==> src/rtl/sine_dac_sequencer.sv <==
// sine_dac_sequencer
//   Sine-sample path sequencer. Each accepted sample tick does four things:
//   it advances a phase accumulator, waits for the sine ROM read to settle,
//   builds the frame {CMD, sample, 4'b0000}, and shifts the frame out
//   MSB-first to a serial DAC. The serial link uses a chip-select and a
//   divided serial clock.
//
// Ports
//   clk, rst_n   system clock; asynchronous active-low reset
//   tick         one-cycle sample request
//   enable       gates acceptance of new ticks (a running frame completes)
//   phase_step   phase increment, sampled when a tick is accepted
//   rom_addr     ROM read address (latched phase)
//   rom_data     ROM read data, valid ROM_LATENCY cycles after rom_addr
//   sclk         serial clock, idles low; the DAC samples SO on rising edges
//   cs_n         DAC chip-select, active low
//   SO           serial data out
//   busy         high from tick acceptance until the frame ends
//   overrun      sticky: a tick arrived while busy
//   clr_overrun  synchronous clear of overrun (a set in the same cycle wins)
module sine_dac_sequencer #(
  parameter int unsigned ADDR_WIDTH  = 8,
  parameter int unsigned DATA_WIDTH  = 8,
  parameter int unsigned ROM_LATENCY = 1,
  parameter int unsigned SCLK_DIV    = 2,
  parameter logic [3:0]  CMD         = 4'b0011
) (
  input  logic                  clk,
  input  logic                  rst_n,
  input  logic                  tick,
  input  logic                  enable,
  input  logic [ADDR_WIDTH-1:0] phase_step,
  output logic [ADDR_WIDTH-1:0] rom_addr,
  input  logic [DATA_WIDTH-1:0] rom_data,
  output logic                  sclk,
  output logic                  cs_n,
  output logic                  SO,
  output logic                  busy,
  output logic                  overrun,
  input  logic                  clr_overrun
);

  localparam int unsigned FRAME_W = 16;
  localparam int unsigned BIT_W   = 4;
  localparam int unsigned LAT_W   = 3;
  localparam int unsigned DIV_W   = (SCLK_DIV > 1) ? $clog2(SCLK_DIV) : 1;

  localparam logic [LAT_W-1:0] LAT_LAST = LAT_W'(ROM_LATENCY - 1);
  localparam logic [DIV_W-1:0] DIV_LAST = DIV_W'(SCLK_DIV - 1);
  localparam logic [BIT_W-1:0] BIT_LAST = BIT_W'(FRAME_W - 1);

  typedef enum logic [2:0] {
    ST_IDLE,
    ST_FETCH,
    ST_LOAD,
    ST_SHIFT,
    ST_END
  } state_t;

  state_t                state_q,  state_d;
  logic [ADDR_WIDTH-1:0] phase_q,  phase_d;
  logic [ADDR_WIDTH-1:0] addr_q,   addr_d;
  logic [FRAME_W-1:0]    shreg_q,  shreg_d;
  logic [BIT_W-1:0]      bit_q,    bit_d;
  logic [DIV_W-1:0]      div_q,    div_d;
  logic [LAT_W-1:0]      lat_q,    lat_d;
  logic                  sclk_q,   sclk_d;
  logic                  cs_n_q,   cs_n_d;
  logic                  so_q,     so_d;
  logic                  busy_q,   busy_d;
  logic                  ovr_q,    ovr_d;

  logic [FRAME_W-1:0]    frame_c;

  // DAC command frame built from the current ROM sample
  assign frame_c = {CMD, rom_data, 4'b0000};

  // State and registered outputs
  always_ff @(posedge clk or negedge rst_n) begin
    if (!rst_n) begin
      state_q <= ST_IDLE;
      phase_q <= '0;
      addr_q  <= '0;
      shreg_q <= '0;
      bit_q   <= '0;
      div_q   <= '0;
      lat_q   <= '0;
      sclk_q  <= 1'b0;
      cs_n_q  <= 1'b1;
      so_q    <= 1'b0;
      busy_q  <= 1'b0;
      ovr_q   <= 1'b0;
    end else begin
      state_q <= state_d;
      phase_q <= phase_d;
      addr_q  <= addr_d;
      shreg_q <= shreg_d;
      bit_q   <= bit_d;
      div_q   <= div_d;
      lat_q   <= lat_d;
      sclk_q  <= sclk_d;
      cs_n_q  <= cs_n_d;
      so_q    <= so_d;
      busy_q  <= busy_d;
      ovr_q   <= ovr_d;
    end
  end

  // Next-state and next-output logic
  always_comb begin
    state_d = state_q;
    phase_d = phase_q;
    addr_d  = addr_q;
    shreg_d = shreg_q;
    bit_d   = bit_q;
    div_d   = div_q;
    lat_d   = lat_q;
    sclk_d  = sclk_q;
    cs_n_d  = cs_n_q;
    so_d    = so_q;
    busy_d  = busy_q;
    ovr_d   = ovr_q;

    // Any tick seen while busy (END included) is dropped and flagged
    if (tick && busy_q) begin
      ovr_d = 1'b1;
    end else if (clr_overrun) begin
      ovr_d = 1'b0;
    end

    case (state_q)
      ST_IDLE: begin
        // rom_addr keeps the pre-increment phase until the frame ends
        if (tick && enable) begin
          state_d = ST_FETCH;
          busy_d  = 1'b1;
          phase_d = phase_q + phase_step;
          lat_d   = '0;
        end
      end

      ST_FETCH: begin
        if (lat_q == LAT_LAST) begin
          state_d = ST_LOAD;
        end else begin
          lat_d = lat_q + LAT_W'(1);
        end
      end

      ST_LOAD: begin
        shreg_d = frame_c;
        so_d    = frame_c[FRAME_W-1];
        cs_n_d  = 1'b0;
        sclk_d  = 1'b0;
        bit_d   = '0;
        div_d   = '0;
        state_d = ST_SHIFT;
      end

      ST_SHIFT: begin
        // Each sclk phase lasts SCLK_DIV clk cycles; low phase first
        if (div_q == DIV_LAST) begin
          div_d  = '0;
          sclk_d = ~sclk_q;
          if (sclk_q) begin
            // Falling edge: present the next bit, or finish after bit 15
            if (bit_q == BIT_LAST) begin
              bit_d   = '0;
              so_d    = 1'b0;
              state_d = ST_END;
            end else begin
              bit_d   = bit_q + BIT_W'(1);
              so_d    = shreg_q[FRAME_W-2];
              shreg_d = {shreg_q[FRAME_W-2:0], 1'b0};
            end
          end
        end else begin
          div_d = div_q + DIV_W'(1);
        end
      end

      ST_END: begin
        cs_n_d  = 1'b1;
        busy_d  = 1'b0;
        addr_d  = phase_q;
        state_d = ST_IDLE;
      end

      default: begin
        state_d = ST_IDLE;
      end
    endcase
  end

  assign rom_addr = addr_q;
  assign sclk     = sclk_q;
  assign cs_n     = cs_n_q;
  assign SO       = so_q;
  assign busy     = busy_q;
  assign overrun  = ovr_q;

endmodule

==> config.mk <==
export PLATFORM = asap7
export DESIGN_NAME = sine_dac_sequencer
export DESIGN_NICKNAME = d
export VERILOG_FILES = /design/src/rtl/sine_dac_sequencer.sv
export SDC_FILE = /design/constraint.sdc
export NUM_CORES = 1
export LEC_CHECK = 0
export BUFFER_PORTS_ARGS = -buffer_cell BUFx2_ASAP7_75t_R
export CAP_MARGIN = 20
export CORE_MARGIN = 1
export CORE_UTILIZATION = 55
export CORNER = TC
export DETAILED_ROUTE_END_ITERATION = 10
export PLACE_DENSITY = 0.89
export SYNTH_ARGS = -nofsm -noshare
export SYNTH_HDL_FRONTEND = slang
export SYNTH_SLANG_ARGS = --single-unit
==> constraint.sdc <==
# times in ps, capacitances in fF
create_clock -name clk -period 700 [get_ports clk]
set_clock_uncertainty 5 [all_clocks]
set_input_delay 70 -clock clk [delete_from_list [all_inputs] [get_ports clk]]
set_output_delay 70 -clock clk [all_outputs]
set_load 10 [all_outputs]
==> out/summary.txt, run 1 <==
R2R Path End - shreg_q[4]$_DFFE_PN0P_
setup TNS - 0 ps
critical path required time - 733 ps
Residual DRC - 0
Worst Hold Path EP - shreg_q[4]$_DFFE_PN0P_
Synth Warn # - 1
Syn Inst Count - 243
setup bufs post-CTS - 0
setup repair after global routing missed its margin - false
Slowest-stage cell, CP - DFFASRHQNx1
CTS buffer count - 5
CTS clk-pin slew, worst paths - 42 ps
CP peak stage delay - 109 ps
Die H - 10.0 um
final setup vio count - 0
total track usage - 7.69%
Sw Share - 42.9%
peak supply drop - 1.80 mV
Avg Vias per Cell - 6.29
power per cell area - 7770 nW/um^2
Vias - 2366
Root Driver - BUFx2
Hold Path Origin - rom_data[0]
Comb pwr share - 49.3%
CTS HTree Levels - 2
Total Die Area - 101 um^2
Period minus WS final - 385 ps
R2R Path Start - state_q[2]$_DFFE_PN0P_
reg-to-reg setup timing slack - 315 ps
TritonCTS clock tree - built
Seq/Total Area, Yosys - 46.0%
Worst Setup Slack, final - 315 ps
final core utilization - 66.0%
syn avg cell area - 0.146 um^2
post-synth design cell area - 35.5 um^2
HPWL after DPL - 463 um
Netlist cell types - 35
Area contributors post-synth - DFFASRHQNx1 (46%), NAND2x1 (5.7%), OA21x2 (5.2%)
Starting Density - 56.7%
Die Width - 10.0 um
I/O Buffers - 33
IO Count - 34
pre-CTS WS - 321 ps
number of synthesized register bits - 43
initial DRC count - 74
Arrival @ worst endpoint - 418 ps
Cell Rows - 29
antenna cell count - 0
CP endpoint kind - register
largest net degree at the start of global routing - 44
sequential power share - 40.1%
core area - 62.6 um^2
nature of the critical path startpoint - register
critical path cell sequence - INVx1, OR3x1, OAI21x1, AO32x1
Tightest Hold Check Type - input port to register
Post-DRT Antenna Nets - 0
Min-Delay Path Depth - 2
first-pass GRT wire length - 1.00 mm
Reg2Reg Depth - 4
grt ovf - 0
max-slew violations - 0
Clock power frac - 10.6%
Worst-Margin Slew - 195 ps
Layout area overhead - 16.4%
Synth area leader - DFFASRHQNx1
crit path kind - register to register
post-synth top area share - 46.0%
Worst Path Max Fanout - 22
Max Buffers Root-to-Sink - 2
post_cts resized - 0
clock sinks - 43
commonest cells after routing, fill and taps aside - DFFASRHQNx1 (43), TIEHIx1 (43), BUFx2 (39), INVx1 (35), NAND2x1 (23)
Wirelength per Cell - 1.63 um
Final Wtd Congestion - 0.550
Fmax - 2.60 GHz
max_slew headroom - 39.1%
Final Net Count - 339
Psw - 138 uW
fin crit share - 55.0%
Leak - 27.8 nW
max-cap viol count - 0
routed wire length - 613 um
final hold viol count - 0
run status - finished, final reports clean
Hold Buf Count CTS - 0
Initial DRT Pass Iterations - 3
vias in the first global route - 2273
worst skew pair latency - 56 ps
internal power - 183 uW
layout cell share with drive strength beyond 1 - 30.8%
[area by class of cell]
cell class	count	area (um^2)
Clock inverter	2	0.146
Multi-Input combinational cell	154	16.8
Sequential cell	43	16.3
Tap cell	58	1.69
Tie cell	43	1.88
Inverter	37	1.65
Fill cell	337	21.3
Timing Repair Buffer	33	2.41
Clock buffer	6	0.437
[power groups by stage]
stage	clock, mW	combinational [mW]	sequential [mW]
floorplan	0	0.148	0.122
global placement	0	0.154	0.130
detailed placement	0	0.158	0.131
CTS	0.0347	0.158	0.129
global route	0.0365	0.165	0.131
finish	0.0341	0.158	0.129
[worst max-delay path, delay by kind of cell, from the launching register on]
kind	cells	cell delay, ps
AO/OA/AOI/OAI	2	126
buffers and inverters	1	30
flip-flops	1	109
AND/OR/NAND/NOR	1	92
[metrics by stage]
stage / power (mW) / hold slack, ps / instance area [um^2] / cells
floorplan: 0.270 / 38.3 / 37.3 / 285
global placement: 0.285 / 51.2 / 40.7 / 368
detailed placement: 0.289 / 51.3 / 40.7 / 368
CTS: 0.321 / 24.2 / 41.3 / 376
global route: 0.332 / 21.7 / 41.3 / 376
finish: 0.321 / 25.5 / 41.3 / 376
[state kept, by name, summed over array words and instances, names as in the netlist]
signal and cells:
busy 1, lat_q 3, SO 1, rom_addr 8, phase_q 8, sclk 1
div_q 1, overrun 1, bit_q 4, shreg_q 11, cs_n 1, state_q 3
[synthesized netlist by cell type]
cell type / instances
AND4x1: 1
OAI21x1: 6
OR3x1: 18
AND2x4: 1
XNOR2x2: 10
MAJx2: 1
NOR2x1: 8
TIEHIx1: 1
MAJx3: 2
OAI22x1: 3
AOI22x1: 2
BUFx2: 4
AND3x1: 6
NOR3x1: 1
OR2x2: 3
OR5x1: 1
AO21x1: 5
AND2x2: 10
AO22x1: 3
OR4x1: 2
OA222x2: 1
OA211x2: 9
INVx2: 2
INVx1: 35
NAND3x1: 1
XNOR2x1: 4
AO32x1: 2
FAx1: 1
AOI21x1: 10
BUFx6f: 1
BUFx3: 3
DFFASRHQNx1: 43
NAND2x1: 23
AO221x1: 2
OA21x2: 18
[logic make-up after synthesis]
kind of cell,after synthesis,synth area share (%)
fa+ha+maj,4,1.77
xor+xnor,14,6.49
other cells,1,0.123
compound gates,61,19.8
flops,43,46.0
buf+inv,45,6.62
simple gates,75,19.3
[routing by layer]
metal / routed length [um] / up-vias / GRT usage, %
M2: 221 / 1327 / 16.3
M5: 20 / 0 / 2.60
M3: 322 / 111 / 16.3
M1: - / 906 / -
M6: 0 / 0 / 0
M7: 0 / - / 0
M4: 48 / 22 / 2.24
[worst max path at each step]
stage,start,endpoint,slack (ps),cells after the start
2_1_floorplan,phase_q[0]$_DFFE_PN0P_,phase_q[6]$_DFFE_PN0P_,373,10
3_3_place_gp,state_q[2]$_DFFE_PN0P_,shreg_q[4]$_DFFE_PN0P_,333,4
3_5_place_dp,state_q[2]$_DFFE_PN0P_,shreg_q[4]$_DFFE_PN0P_,321,4
4_1_cts,state_q[2]$_DFFE_PN0P_,shreg_q[4]$_DFFE_PN0P_,316,4
5_1_grt,state_q[2]$_DFFE_PN0P_,shreg_q[4]$_DFFE_PN0P_,301,4
6_report,state_q[2]$_DFFE_PN0P_,shreg_q[4]$_DFFE_PN0P_,315,4
No activity file was read; power rests on OpenSTA's default activity.
==> run 2: changes to the inputs <==
==> constraint.sdc (replaced) <==
# times in ps, capacitances in fF
create_clock -name clk -period 370 [get_ports clk]
set_clock_uncertainty 5 [all_clocks]
set_input_delay 37 -clock clk [delete_from_list [all_inputs] [get_ports clk]]
set_output_delay 37 -clock clk [all_outputs]
set_load 10 [all_outputs]
==> run 2 against run 1 <==
Net effect: final cell count rose by 1.3%; fmax rose by 11%; global-route usage rose by 0.18 points; worst setup slack lost 290 ps; clock power grew 120%; power is 93% higher; sequential cell count unchanged; worst hold slack got worse by 21 ps; highest routed layer unchanged; non-clock buffer count rose by 5; routed wire length decreased by 1.8%; via count up 2.0%.
==> out/summary.txt, run 2 (synthesized netlist as in run 1, its figures left out) <==
run status - finished, final reports clean (unchanged)
Worst-Margin Slew - 190 ps (was 195 ps)
antenna cell count - 0 (unchanged)
number of placed cells counting well taps - 370 (was 368)
grt ovf - 0 (unchanged)
Cell Rows - 29 (unchanged)
final setup vio count - 0 (unchanged)
largest net degree at the start of global routing - 44 (unchanged)
TritonCTS clock tree - built (unchanged)
Worst Path Max Fanout - 3 (was 22)
critical path buffer and inverter count - 2 (was 1)
CTS buffer count - 5 (unchanged)
peak supply drop - 3.38 mV (was 1.80 mV)
Arrival @ worst endpoint - 385 ps (was 418 ps)
Max Buffers Root-to-Sink - 2 (unchanged)
initial DRC count - 43 (was 74)
Slowest-stage cell, CP - DFFASRHQNx1 (unchanged)
Largest register FFs - 11 (unchanged)
max-slew violations - 0 (unchanged)
Total Die Area - 101 um^2 (unchanged)
commonest cells after routing, fill and taps aside - DFFASRHQNx1 (43), TIEHIx1 (43), BUFx2 (41), INVx1 (35), NAND2x1 (23) (was DFFASRHQNx1 (43), TIEHIx1 (43), BUFx2 (39), INVx1 (35), NAND2x1 (23))
total track usage - 7.87% (was 7.69%)
fin crit share - 93.7% (was 55.0%)
Final Wtd Congestion - 0.552 (was 0.550)
IO Count - 34 (unchanged)
power per cell area - 14800 nW/um^2 (was 7770 nW/um^2)
setup TNS - 0 ps (unchanged)
Final Net Count - 344 (was 339)
Fmax - 2.88 GHz (was 2.60 GHz)
Crit path max-delay family - flip-flops (was compound AO/OA/AOI/OAI gates)
CP peak stage delay - 73 ps (was 109 ps)
post_cts resized - 0 (unchanged)
core area - 62.6 um^2 (unchanged)
Die H - 10.0 um (unchanged)
Tightest Hold Check Type - input port to asynchronous set/reset pin (was input port to register)
Non-Filler Instances - 381 (was 376)
Wirelength per Cell - 1.58 um (was 1.63 um)
Leak - 28.6 nW (was 27.8 nW)
Period minus WS final - 347 ps (was 385 ps)
I/O Buffers - 33 (unchanged)
first-pass GRT wire length - 1.02 mm (was 1.00 mm)
Setup crit start - phase_q[0]$_DFFE_PN0P_ (was state_q[2]$_DFFE_PN0P_)
Root Driver - BUFx2 (unchanged)
max_slew headroom - 40.6% (was 39.1%)
Avg Vias per Cell - 6.33 (was 6.29)
final instance area - 41.8 um^2 (was 41.3 um^2)
reg-to-reg setup timing slack - 23 ps (was 315 ps)
CTS HTree Levels - 2 (unchanged)
Residual DRC - 0 (unchanged)
critical path cell sequence - INVx1, AND2x2, FAx1, INVx1, MAJx3, AO221x1, NAND2x1, XNOR2x2, AND2x2, XNOR2x2 (was INVx1, OR3x1, OAI21x1, AO32x1)
layout cell share with drive strength beyond 1 - 31.9% (was 30.8%)
Reg2Reg Depth - 10 (was 4)
routed wire length - 602 um (was 613 um)
max-cap viol count - 0 (unchanged)
worst skew pair latency - 56 ps (about the same)
Layout area overhead - 18.0% (was 16.4%)
R2R Path Start - phase_q[0]$_DFFE_PN0P_ (was state_q[2]$_DFFE_PN0P_)
clock sinks - 43 (unchanged)
Die Width - 10.0 um (unchanged)
setup repair after global routing missed its margin - false (unchanged)
Vias - 2413 (was 2366)
CP endpoint kind - register (unchanged)
R2R Path End - phase_q[6]$_DFFE_PN0P_ (was shreg_q[4]$_DFFE_PN0P_)
Reg with most FFs - shreg_q (unchanged)
vias in the first global route - 2294 (was 2273)
CTS clk-pin slew, worst paths - 44 ps (was 42 ps)
Initial DRT Pass Iterations - 3 (unchanged)
Starting Density - 56.7% (unchanged)
Layout fillers - 324 (was 337)
HPWL after DPL - 461 um (was 463 um)
dpl cell area - 40.9 um^2 (was 40.7 um^2)
crit path kind - register to register (unchanged)
nature of the critical path startpoint - register (unchanged)
Post-DRT Antenna Nets - 0 (unchanged)
critical path required time - 408 ps (was 733 ps)
final hold viol count - 0 (unchanged)
run 2: where the power goes:
part	leakage (nW)	total (mW)	switching [mW]	internal, mW
sequential	7.38	0.242	0.0517	0.190
combinational	20.4	0.303	0.163	0.140
clock	0.853	0.0764	0.0484	0.0280
total	28.6	0.621	0.263	0.358
run 2: worst max-delay path by stage:
| stage | to | slack [ps] | cells past startpoint |
|---|---|---|---|
| detailed placement | phase_q[6]$_DFFE_PN0P_ | 29 | 10 |
| finish | phase_q[6]$_DFFE_PN0P_ | 23 | 10 |
| global route | phase_q[6]$_DFFE_PN0P_ | 16 | 10 |
| floorplan | phase_q[6]$_DFFE_PN0P_ | 43 | 10 |
| CTS | phase_q[6]$_DFFE_PN0P_ | 23 | 10 |
| global placement | phase_q[6]$_DFFE_PN0P_ | 38 | 10 |
run 2: final cells by class:
type	instances	area, um^2	share of cell area, %
clock buffers	6	0.569	1.36
clock inverters	2	0.175	0.418
multi-input cells	154	16.8	40.1
flip-flops and latches	43	16.3	39.0
tie cells	43	1.88	4.49
inverters	37	1.65	3.94
well taps	58	1.69	4.04
repair buffers	38	2.80	6.69
run 2: through the flow:
stage	setup WS, ps	power (mW)	hold slack, ps	utilization, %
3_3_place_gp	37.7	0.541	51.5	65.3
4_1_cts	22.7	0.622	5.50	66.9
2_1_floorplan	43.0	0.511	5.33	-
3_5_place_dp	29.1	0.549	52.2	65.3
5_1_grt	15.6	0.645	4.75	66.9
6_report	23.2	0.621	4.27	66.9
run 2: layer usage:
| layer | share of wire, % | wire, um | track usage, % |
|---|---|---|---|
| M4 | 9.1 | 55 | 2.53 |
| M7 | 0 | 0 | 0 |
| M3 | 51 | 306 | 16.2 |
| M2 | 37 | 221 | 17.2 |
| M5 | 3.3 | 20 | 2.51 |
| M6 | 0 | 0 | 0 |
run 2: worst register-to-register path: cells and delay by family (launching register included):
family,cells,stage delay (ps)
AND/OR/NAND/NOR,3,60
XOR/XNOR,2,64
adder cells (fa/ha/maj),2,66
flip-flops,1,73
buffers and inverters,2,33
AO/OA/AOI/OAI,1,31
run 2: repair_timing:
action	in CTS	in global routing
endpoints found under the hold margin	2	0
hold buffers	3	0
setup endpoints to repair	0	0
setup buffers	0	0
==> run 3: changes to the inputs <==
--- a/config.mk
+++ b/config.mk
@@ -7,11 +7,13 @@
 export LEC_CHECK = 0
 export BUFFER_PORTS_ARGS = -buffer_cell BUFx2_ASAP7_75t_R
 export CAP_MARGIN = 20
+export CELL_PAD_IN_SITES_DETAIL_PLACEMENT = 1
+export CELL_PAD_IN_SITES_GLOBAL_PLACEMENT = 2
 export CORE_MARGIN = 1
-export CORE_UTILIZATION = 55
+export CORE_UTILIZATION = 43
 export CORNER = TC
 export DETAILED_ROUTE_END_ITERATION = 10
-export PLACE_DENSITY = 0.89
+export PLACE_DENSITY = 0.95
 export SYNTH_ARGS = -nofsm -noshare
 export SYNTH_HDL_FRONTEND = slang
 export SYNTH_SLANG_ARGS = --single-unit
==> constraint.sdc (replaced) <==
# times in ps, capacitances in fF
create_clock -name clk -period 440 [get_ports clk]
set_clock_uncertainty 5 [all_clocks]
set_input_delay 44 -clock clk [delete_from_list [all_inputs] [get_ports clk]]
set_output_delay 44 -clock clk [all_outputs]
set_load 10 [all_outputs]
==> run 3 against run 2 <==
Net effect: first-iteration DRC count increased by 37%; critical path depth unchanged; register-to-register slack improved by 69 ps; sequential share of layout area shrank 0.27 points; largest cell class unchanged.
==> out/summary.txt, run 3 (synthesized netlist as in run 1, its figures left out) <==
run status - finished, final reports clean (unchanged)
commonest cells after routing, fill and taps aside - DFFASRHQNx1 (43), TIEHIx1 (43), BUFx2 (41), INVx1 (35), NAND2x1 (23) (unchanged)
wire length on M2 - 269 um (was 221 um)
Cell Rows - 33 (was 29)
total track usage - 6.98% (was 7.87%)
M3 wire length - 311 um (was 306 um)
nature of the critical path startpoint - register (unchanged)
core area - 80.4 um^2 (was 62.6 um^2)
I/O Buffers - 33 (unchanged)
Hold Buf Count CTS - 3 (unchanged)
Wirelength per Cell - 1.67 um (was 1.58 um)
M4 wire len - 49 um (was 55 um)
Slowest-stage cell, CP - DFFASRHQNx1 (unchanged)
Arrival @ worst endpoint - 383 ps (was 385 ps)
setup TNS - 0 ps (unchanged)
TritonCTS clock tree - built (unchanged)
largest net degree at the start of global routing - 44 (unchanged)
CTS HTree Levels - 2 (unchanged)
register area - 16.3 um^2 (unchanged)
area of the multi-input gates - 16.8 um^2 (unchanged)
final hold viol count - 0 (unchanged)
final setup vio count - 0 (unchanged)
Period minus WS final - 347 ps (about the same)
Initial DRT Pass Iterations - 3 (unchanged)
Total Die Area - 123 um^2 (was 101 um^2)
fin crit share - 79.0% (was 93.7%)
Final Net Count - 344 (unchanged)
critical path cell sequence - INVx1, AND2x2, FAx1, INVx1, MAJx3, AO221x1, NAND2x1, XNOR2x2, AND2x2, XNOR2x2 (unchanged)
worst skew pair latency - 56 ps (about the same)
Residual DRC - 0 (unchanged)
Final Wtd Congestion - 0.538 (was 0.552)
CTS clk-pin slew, worst paths - 41 ps (was 44 ps)
Fmax - 2.88 GHz (about the same)
Reg with most FFs - shreg_q (unchanged)
Total Power - 524 uW (was 621 uW)
Avg Vias per Cell - 6.25 (was 6.33)
critical path required time - 476 ps (was 408 ps)
Die Width - 11.1 um (was 10.0 um)
IO Count - 34 (unchanged)
crit path kind - register to register (unchanged)
grt ovf - 0 (unchanged)
first-pass GRT wire length - 1.13 mm (was 1.02 mm)
Post-DRT Antenna Nets - 0 (unchanged)
setup bufs post-CTS - 0 (unchanged)
antenna cell count - 0 (unchanged)
initial DRC count - 59 (was 43)
Layout fillers - 549 (was 324)
routed wire length - 648 um (was 602 um)
Tightest Hold Check Type - input port to asynchronous set/reset pin (unchanged)
max-slew violations - 0 (unchanged)
clock sinks - 43 (unchanged)
Leak - 28.7 nW (was 28.6 nW)
Starting Density - 44.1% (was 56.7%)
Largest register FFs - 11 (unchanged)
Worst Path Max Fanout - 3 (unchanged)
post_cts resized - 0 (unchanged)
Layout area overhead - 18.8% (was 18.0%)
Worst-Margin Slew - 195 ps (was 190 ps)
Die H - 11.1 um (was 10.0 um)
CP endpoint kind - register (unchanged)
HPWL after DPL - 478 um (was 461 um)
Root Driver - BUFx2 (unchanged)
CTS buffer count - 5 (unchanged)
Max Buffers Root-to-Sink - 2 (unchanged)
setup repair after global routing missed its margin - false (unchanged)
max_slew headroom - 39.1% (was 40.6%)
layout cell share with drive strength beyond 1 - 31.9% (unchanged)
power per cell area - 12400 nW/um^2 (was 14800 nW/um^2)
max-cap viol count - 0 (unchanged)
vias in the first global route - 2366 (was 2294)
CP peak stage delay - 74 ps (was 73 ps)
peak supply drop - 2.60 mV (was 3.38 mV)
Vias - 2433 (was 2413)
-- run 3: final cells by class --
cell class	instances	share of cell area [%]
multi-input combinational	154	39.8
sequential	43	38.7
timing repair buffer	38	6.64
tap	66	4.57
tie	43	4.46
inverter	37	3.91
clock buffer	7	1.70
clock inverter	1	0.208
-- run 3: final timing paths --
check	startpoint	to	slack [ps]	cells past startpoint
max	phase_q[0]$_DFFE_PN0P_	phase_q[6]$_DFFE_PN0P_	93	10
min	rst_n	phase_q[4]$_DFFE_PN0P_	15	1
max reg2reg	phase_q[0]$_DFFE_PN0P_	phase_q[6]$_DFFE_PN0P_	93	10
min reg2reg	shreg_q[12]$_DFFE_PN0P_	shreg_q[13]$_DFFE_PN0P_	48	1
max in group asynchronous	rst_n	cs_n$_DFFE_PN1P_	336	1
min in group clk	phase_step[7]	phase_q[7]$_DFFE_PN0P_	16	4
-- run 3: per-layer routing --
layer	global-route usage (%)	vias up	part of all wire, %
M7	0	-	0
M3	13.3	108	48
M1	-	916	-
M5	1.98	0	2.8
M6	0	0	0
M4	2.17	21	7.6
M2	16.8	1388	42
-- run 3: power breakdown --
group / internal, mW / switching [mW] / total [mW]
combinational: 0.118 / 0.137 / 0.254
clock: 0.0279 / 0.0385 / 0.0664
sequential: 0.160 / 0.0435 / 0.203
total: 0.305 / 0.219 / 0.524
-- run 3: worst max-delay path: cells and delay by family, from the launching register on --
family,cells,cell delay (ps)
flip-flops,1,74
adder cells (fa/ha/maj),2,65
XOR/XNOR,2,63
AND/OR/NAND/NOR,3,59
buffers and inverters,2,34
AO/OA/AOI/OAI,1,31
-- run 3: through the flow --
step                hold slack [ps]  area [um^2]  utilization, %  cells  setup WS [ps]
finish                         15.2         42.1            52.4    389           92.6
detailed placement             51.8         41.1            51.2    378            102
global route                   12.4         42.1            52.4    389           84.9
global placement               51.7         41.1            51.2    378            107
floorplan                      12.3         37.3               -    285            113
CTS                            14.7         42.1            52.4    389           94.3
